File: src/rtl/uart_pkg.sv
// Shared UART definitions: state encoding, parity modes and width helpers
// used by both the receiver and the transmitter.
package uart_pkg;

  localparam logic [2:0] IDLE     = 3'd0;
  localparam logic [2:0] START    = 3'd1;
  localparam logic [2:0] DATA     = 3'd2;
  localparam logic [2:0] PAR      = 3'd3;
  localparam logic [2:0] STOP     = 3'd4;
  localparam logic [2:0] BRK_WAIT = 3'd5;

  typedef enum logic [2:0] {
    S_IDLE     = IDLE,
    S_START    = START,
    S_DATA     = DATA,
    S_PAR      = PAR,
    S_STOP     = STOP,
    S_BRK_WAIT = BRK_WAIT
  } rx_state_e;

  localparam int PAR_NONE = 0;
  localparam int PAR_ODD  = 1;
  localparam int PAR_EVEN = 2;

  function automatic int cnt_w(input int n);
    return (n <= 2) ? 1 : $clog2(n);
  endfunction

endpackage

File: src/rtl/uart_sync2.sv
// Two-flop synchroniser for an asynchronous input, with a
// configurable reset value.
module uart_sync2 #(
  parameter logic RST_VAL = 1'b1
) (
  input  logic clk,
  input  logic rst,
  input  logic d,
  output logic q
);

  logic meta_q;
  logic sync_q;

  always_ff @(posedge clk) begin
    if (!rst) begin
      meta_q <= RST_VAL;
      sync_q <= RST_VAL;
    end else begin
      meta_q <= d;
      sync_q <= meta_q;
    end
  end

  assign q = sync_q;

endmodule

File: src/rtl/uart_rx_param.sv
// Parametrised UART receiver: mid-bit sampling, optional parity,
// 1-2 stop bits and a one-entry valid/ready holding register.
module uart_rx_param
  import uart_pkg::*;
#(
  parameter int DATA_BITS  = 8,
  parameter int PARITY     = 0,
  parameter int STOP_BITS  = 1,
  parameter int OVERSAMPLE = 16
) (
  input  logic                 clk,
  input  logic                 rst,
  input  logic                 os_tick,
  input  logic                 rx,
  output logic [DATA_BITS-1:0] rx_data,
  output logic                 rx_valid,
  input  logic                 rx_ready,
  output logic                 parity_err,
  output logic                 frame_err,
  output logic                 overrun,
  output logic                 busy
);

  localparam int SW = cnt_w(OVERSAMPLE);
  localparam int BW = cnt_w(DATA_BITS + 1);
  localparam logic [SW-1:0] CNT_LAST = SW'(OVERSAMPLE - 1);
  localparam logic [SW-1:0] CNT_MID  = SW'(OVERSAMPLE / 2 - 1);
  localparam logic [SW-1:0] CNT_ONE  = SW'(1);
  localparam logic [BW-1:0] BIT_LAST = BW'(DATA_BITS - 1);
  localparam logic [BW-1:0] STP_LAST = BW'(STOP_BITS - 1);
  localparam logic [BW-1:0] BIT_ONE  = BW'(1);
  localparam logic PAR_EXP = (PARITY == PAR_ODD);

  logic rx_s;

  rx_state_e            state_q, state_d;
  logic [SW-1:0]        cnt_q, cnt_d, cnt_nx;
  logic [BW-1:0]        bit_q, bit_d;
  logic [DATA_BITS-1:0] shift_q, shift_d;
  logic                 fperr_q, fperr_d;
  logic                 fferr_q, fferr_d;
  logic [DATA_BITS-1:0] data_q, data_d;
  logic                 valid_q, valid_d;
  logic                 perr_q, perr_d;
  logic                 ferr_q, ferr_d;
  logic                 ovr_q, ovr_d;
  logic                 tick_end;
  logic                 commit;

  uart_sync2 #(.RST_VAL(1'b1)) u_sync (
    .clk (clk),
    .rst (rst),
    .d   (rx),
    .q   (rx_s)
  );

  always_comb begin
    state_d  = state_q;
    cnt_d    = cnt_q;
    bit_d    = bit_q;
    shift_d  = shift_q;
    fperr_d  = fperr_q;
    fferr_d  = fferr_q;
    data_d   = data_q;
    valid_d  = valid_q;
    perr_d   = perr_q;
    ferr_d   = ferr_q;
    ovr_d    = 1'b0;
    commit   = 1'b0;
    cnt_nx   = (cnt_q == CNT_LAST) ? '0 : cnt_q + CNT_ONE;
    tick_end = os_tick && (cnt_q == CNT_LAST);

    if (valid_q && rx_ready) valid_d = 1'b0;

    unique case (state_q)
      S_IDLE: begin
        if (!rx_s) begin
          state_d = S_START;
          cnt_d   = '0;
        end
      end
      S_START: begin
        if (os_tick) begin
          if (cnt_q == CNT_MID) begin
            cnt_d   = '0;
            bit_d   = '0;
            fperr_d = 1'b0;
            fferr_d = 1'b0;
            state_d = rx_s ? S_IDLE : S_DATA;
          end else begin
            cnt_d = cnt_nx;
          end
        end
      end
      S_DATA: begin
        if (os_tick) cnt_d = cnt_nx;
        if (tick_end) begin
          shift_d = {rx_s, shift_q[DATA_BITS-1:1]};
          bit_d   = bit_q + BIT_ONE;
          if (bit_q == BIT_LAST) begin
            bit_d   = '0;
            state_d = (PARITY != PAR_NONE) ? S_PAR : S_STOP;
          end
        end
      end
      S_PAR: begin
        if (os_tick) cnt_d = cnt_nx;
        if (tick_end) begin
          fperr_d = ((^shift_q) ^ rx_s) != PAR_EXP;
          state_d = S_STOP;
        end
      end
      S_STOP: begin
        if (os_tick) cnt_d = cnt_nx;
        if (tick_end) begin
          if (!rx_s) fferr_d = 1'b1;
          bit_d = bit_q + BIT_ONE;
          if (bit_q == STP_LAST) begin
            commit  = 1'b1;
            bit_d   = '0;
            state_d = rx_s ? S_IDLE : S_BRK_WAIT;
          end
        end
      end
      S_BRK_WAIT: begin
        if (rx_s) state_d = S_IDLE;
      end
      default: state_d = S_IDLE;
    endcase

    // An accept in the same cycle frees the slot for the new word.
    if (commit) begin
      if (!valid_q || rx_ready) begin
        data_d  = shift_q;
        perr_d  = fperr_d;
        ferr_d  = fferr_d;
        valid_d = 1'b1;
      end else begin
        ovr_d = 1'b1;
      end
    end
  end

  always_ff @(posedge clk) begin
    if (!rst) begin
      state_q <= S_IDLE;
      cnt_q   <= '0;
      bit_q   <= '0;
      shift_q <= '0;
      fperr_q <= 1'b0;
      fferr_q <= 1'b0;
      data_q  <= '0;
      valid_q <= 1'b0;
      perr_q  <= 1'b0;
      ferr_q  <= 1'b0;
      ovr_q   <= 1'b0;
    end else begin
      state_q <= state_d;
      cnt_q   <= cnt_d;
      bit_q   <= bit_d;
      shift_q <= shift_d;
      fperr_q <= fperr_d;
      fferr_q <= fferr_d;
      data_q  <= data_d;
      valid_q <= valid_d;
      perr_q  <= perr_d;
      ferr_q  <= ferr_d;
      ovr_q   <= ovr_d;
    end
  end

  assign rx_data    = data_q;
  assign rx_valid   = valid_q;
  assign parity_err = perr_q;
  assign frame_err  = ferr_q;
  assign overrun    = ovr_q;
  assign busy       = (state_q != S_IDLE);

endmodule

File: config.mk
export PLATFORM = ihp-sg13g2
export DESIGN_NAME = uart_rx_param
export DESIGN_NICKNAME = d
export VERILOG_FILES = /design/src/rtl/uart_pkg.sv /design/src/rtl/uart_sync2.sv /design/src/rtl/uart_rx_param.sv
export SDC_FILE = /design/constraint.sdc
export NUM_CORES = 1
export LEC_CHECK = 0
export BUFFER_PORTS_ARGS = -buffer_cell sg13g2_buf_2
export CORE_MARGIN = 30
export CORE_UTILIZATION = 45
export CTS_BUF_LIST = sg13g2_buf_8 sg13g2_buf_16
export CTS_CLUSTER_SIZE = 4
export DETAILED_ROUTE_END_ITERATION = 16
export PLACE_DENSITY = 0.69
export SKIP_LAST_GASP = 1
export SLEW_MARGIN = 20
export SYNTH_ARGS = -nofsm -noshare
export SYNTH_HDL_FRONTEND = slang
export SYNTH_HIERARCHICAL = 1
export SYNTH_SLANG_ARGS = --single-unit
export TNS_END_PERCENT = 10
File: constraint.sdc
create_clock -name clk -period 1.5 [get_ports clk]
set_input_delay 0.225 -clock clk [delete_from_list [all_inputs] [get_ports clk]]
set_output_delay 0.225 -clock clk [all_outputs]
set_load 0.01 [all_outputs]
-- Yosys cells after proc, flatten, opt, wreduce, memory -nomap -nowiden
Cells that the tools add are included.
- register bits: 35
- bits of input ports: 5
- output and inout port bits: 13
- logic and storage cells: 92
- mux-type cells: 41
- reduce and logical (&&, ||, !) cells: 17
- eq/ne operators: 18
- $add $sub $neg: 2
- bitwise operators: 1
- operators by type and width (operator ; count):
    $mux 4 ; 11
    $mux 3 ; 10
    $pmux 4 s3 ; 2
    $pmux 3 s6 ; 1
    $ne 2x2->1 const B ; 8
    $mux 1 ; 14
    $reduce_and 9->1 ; 1
    $reduce_bool 3->1 ; 3
    $add 4x1->4 const B ; 2
    $eq 4x3->1 const B ; 2
    $reduce_xor 8->1 ; 1
    $eq 3x2->1 const B ; 2
    $eq 3x3->1 const B ; 2
    $reduce_and 2->1 ; 3
    $reduce_and 5->1 ; 1
    $eq 4x4->1 const B ; 1
    $logic_not 4->1 ; 1
    $ne 2x1->1 const B ; 2
    $pmux 1 s2 ; 2
    $reduce_and 4->1 ; 1
    $eq 3x1->1 const B ; 1
    $logic_not 3->1 ; 1
    $reduce_or 3->1 ; 1
    $logic_and 1x1->1 ; 2
    other kinds (4) ; 4

-- Logic depth before layout (Yosys ltp)
- word-level depth: 5
- depth in mapped cells: 7
- mapped depth without buffers: 5

-- Cells and area by module
The synthesis kept the hierarchy.
- by module, submodules not included (module ; times used ; cells an instance ; area each (µm²) ; seq. area each (µm²)):
    uart_rx_param ; 1 ; 224 ; 3443.7 ; 1616.6
    uart_sync2 ; 1 ; 5 ; 123.4 ; 98.0

-- Least setup slack after synthesis
OpenSTA, ideal clock, no wires.
- path kind: reg2reg
- from: register cnt_q[0]
- to: register ferr_q (netlist: frame_err)
- period minus slack after synthesis: 1128 ps
- slack: 372 ps
- setup time: 126 ps
- cell stages (with the launch flop): 8
- arrival: 1002 ps
- path through: dfrbpq_1 and4_1 buf_2 nand2_2 nor4_2 buf_2 nand3_1 a21oi_1
- word-level cells in the longest chain between the ends: 5
- RTL lines (element ; RTL line ; text):
    start, declared ; uart_rx_param.sv:37 ; logic [SW-1:0] cnt_q, cnt_d, cnt_nx;
    start signal, assigned ; uart_rx_param.sv:159 ; cnt_q <= cnt_d;
    $eq 4x4->1 ; uart_rx_param.sv:71 ; tick_end = os_tick && (cnt_q == CNT_LAST);
    $logic_and 1x1->1 ; uart_rx_param.sv:71 ;
    $mux 1 ; uart_rx_param.sv:115 ; if (tick_end) begin
    $mux 1 ; uart_rx_param.sv:75 ; unique case (state_q)
    $reduce_and 2->1 (no source line) ; -- ;
    end signal, assigned ; uart_rx_param.sv:167 ; ferr_q <= ferr_d;
    end, declared ; uart_rx_param.sv:45 ; logic ferr_q, ferr_d;
Parallel ways exist; a longest one is shown, timed or not.
A chain may end at the register's enable or synchronous reset.

-- Worst setup path in the final report
- from: register cnt_q[0]
- to: register data_q[4] (netlist: rx_data[4])
- word-level cells in the longest chain between the ends: 5
- RTL lines (element ; RTL line ; text):
    $eq 4x4->1 ; uart_rx_param.sv:71 ;
    $logic_and 1x1->1 ; uart_rx_param.sv:71 ;
    $mux 1 ; uart_rx_param.sv:115 ;
    $mux 1 ; uart_rx_param.sv:75 ;
    $reduce_and 2->1 (no source line) ; -- ;
    end signal, assigned ; uart_rx_param.sv:164 ; data_q <= data_d;
    end, declared ; uart_rx_param.sv:42 ; logic [DATA_BITS-1:0] data_q, data_d;
Every way passes these cells.

==> results_dict.tcl <==
set metrics [dict create \
    fp.dieW_um 149 \
    post_cts.repair.setup_buffers 0 \
    clk_latency_ns 0.17 \
    multi_input_area_mm2 0.00167 \
    cts_made_buffers 9 \
    antennaDiodeCount 0 \
    synth_cells 229 \
    clockBufferDepth 2 \
    slew_violations 0 \
    io_pins 18 \
    rows 23 \
    htree_levels 3 \
    coreArea_mm2 0.00768 \
    setup_violations 0 \
    stdcell_count 304 \
    fillers 454 \
    vias_per_cell 5.63 \
    drt.antenna.violating_nets 0 \
    placed_cells 290 \
    grt_max_degree 9 \
    critPathMaxFanout 7 \
    antenna_found_initial 0 \
    hold_path_class "primary input to flip-flop" \
    initial_core_util_pct 46.5 \
    drt_iter0_drc 87 \
    regArea_mm2 0.00171 \
    cp-end-kind "flip-flop" \
    worst_pin_slew_ns 0.315 \
    cts_tree "built" \
    synth.avg_cell_area_um2 15.6 \
    cts.sinks 35 \
    synth_cell_types 32 \
    drv_fanout 0 \
    place_hpwl_mm 4.66 \
    grt_pass1_wl_mm 9.98 \
    final_area_mm2 0.00426 \
    fin_nets 306 \
    p_total_uw 2590 \
    p_leak_uw 0.227 \
    area_delta_synth_final_pct 19.3 \
    gr-total-overflow 0 \
    dr.pass1.iters 4 \
    hold_violations 0 \
    ctsHoldBuffers 0 \
    taps 0 \
    grtUsageTotal_pct 3.95 \
    fp.dieArea_mm2 0.0222 \
    die_h_um 149 \
    dp_slack_ns 0.136 \
    netlist_area_mm2 0.00357 \
    critPathRequiredTime_ns 1.55 \
    vias 1712 \
    portBuffers 17 \
    cts_root_buffer "buf_8" \
    skew_ns 0.00236 \
    setup_slack_ns 0.170 \
    clkTransAtPathRegs_ns 0.03 \
    finalCritPeriodShare_pct 88.7 \
    status "finished, final reports clean" \
    rsz0062_at_grt "false" \
    setup_tns_ns 0 \
    postPlaceCellArea_mm2 0.00402 \
    ys_seq_area_share_pct 48.1 \
    crit_path_max_incr_delay_ns 0.25 \
    layout-drive-gt1-share_pct 9.87 \
    finalCriticalPeriod_ns 1.33 \
    power_density_mw_per_mm2 609 \
    grt_pass1_vias 1760 \
    wl_mm 6.07 \
    globalplace.congestion 0.481 \
    synthFlopType "dfrbpq_1" \
    ys_ff_latch 35 \
    relSlewSlack_pct 87.4 \
    cap_viol_max_count 0 \
    wl_per_cell_um 20.0 \
    cpMaxStageDelayCell "dfrbpq_1" \
    ir_drop_mv 4.82 \
    route.detailed.drc 0 \
    fmax_ghz 0.752 \
    crit_top_cell "buf_1" \
    synth_warnings 4 \
    path_class "flip-flop to flip-flop" \
    start_kind "flip-flop" \
    crit_chain "and4_1 > nand2_2 > nor4_2 > buf_1 > buf_1 > nand2b_1 > a21oi_1" \
    ctsResizeCount 0 \
    arrival_ns 1.38 \
]
## sequential cells by signal (all words and copies together) (netlist names)
name / flops
rx_data: 8
bit_q: 4
overrun: 1
parity_err: 1
frame_err: 1
u_sync/q: 1
rx_valid: 1
fferr_q: 1
cnt_q: 4
u_sync/meta_q: 1
fperr_q: 1
state_q: 3
shift_q: 8
## synth_stat cells, types with 5 or more instances
library cell | n | area [um2]
nand2_1 | 22 | 160
nor3_1 | 7 | 63.5
inv_1 | 11 | 59.9
nor2_1 | 8 | 58.1
nand3_1 | 9 | 81.6
a21oi_1 | 30 | 272
dfrbpq_1 | 35 | 1710
o21ai_1 | 14 | 127
xnor2_1 | 7 | 102
buf_1 | 6 | 43.5
nand2b_1 | 28 | 254
buf_2 | 5 | 45.4
nor2b_1 | 7 | 63.5
## worst max-delay path, delay by kind of cell, from the launching register on
kind,cells,cell delay (ns)
AO/OA/AOI/OAI,1,0.06
buffers and inverters,2,0.30
flip-flops,1,0.25
AND/OR/NAND/NOR,4,0.61
## cells by family (layout without fill, tap and decap cells)
| logic type | after synthesis | in the layout | synth area share [%] |
|---|---|---|---|
| other | 2 | 35 | 0.407 |
| multiplexers | 2 | 2 | 1.02 |
| buffers and inverters | 23 | 65 | 4.83 |
| XOR/XNOR | 9 | 9 | 3.66 |
| AND/OR/NAND/NOR | 106 | 106 | 27.9 |
| flip-flops | 35 | 35 | 48.1 |
| AO/OA/AOI/OAI | 52 | 52 | 14.1 |
## where the power goes
group / switching (uW) / total [uW] / internal, uW
logic: 313 / 525 / 211
registers: 35.9 / 1360 / 1320
clock network: 262 / 712 / 449
total: 611 / 2590 / 1980
## final timing paths
path	cells past startpoint	start	endpoint	slack (ns)
worst max-delay path	7	cnt_q[0]$_SDFFE_PN0P_	rx_data[4]$_SDFFE_PN0P_	0.17
worst min-delay path	2	rx	u_sync/meta_q$_SDFF_PN1_	0.22
worst max register to register	7	cnt_q[0]$_SDFFE_PN0P_	rx_data[4]$_SDFFE_PN0P_	0.17
worst min register to register	1	u_sync/meta_q$_SDFF_PN1_	u_sync/q$_SDFF_PN1_	0.28
## layout by cell type (no fill, tap or decap), types with 2 or more instances in the layout
cell      netlist  routed
nand2b_1       28      28
xnor2_1         7       7
a22oi_1         2       2
nor3_1          7       7
tiehi           2      35
inv_1          11      16
a21oi_1        30      30
a21o_1          2       2
xor2_1          2       2
o21ai_1        14      14
buf_8           1       9
dfrbpq_1       35      35
nand3b_1        4       4
nand2_1        22      22
nand3_1         9       9
nand4_1         2       2
a221oi_1        4       4
or3_1           2       2
nor2_1          8       8
buf_1           6      22
and3_1          4       4
nor2b_1         7       7
or2_1           3       3
mux2_1          2       2
buf_2           5      18
or4_1           4       4
## metal layers
layer | vias to the layer above | global-route usage [%] | wire, um
Metal5 | - | 0 | 0
Metal4 | 0 | 0 | 105
Metal3 | 28 | 6.41 | 2760
Metal2 | 763 | 9.76 | 3210
Metal1 | 921 | - | -
## layout make-up
class	instances	share of cell area (%)
clock buffer	9	4.99
clock inverter	5	0.639
inverter	11	1.41
multi-input combinational	169	39.1
sequential	35	40.3
tie	35	5.97
timing repair buffer	40	7.59
## through the flow
| stage | util (%) | hold WS, ns |
|---|---|---|
| finish | 55.4 | 0.222 |
| global route | 55.4 | 0.217 |
| CTS | 55.4 | 0.217 |
| detailed placement | 52.3 | 0.267 |
| global placement | 52.3 | 0.264 |
| floorplan | - | 0.252 |
No activity file was read; power rests on OpenSTA's default activity.
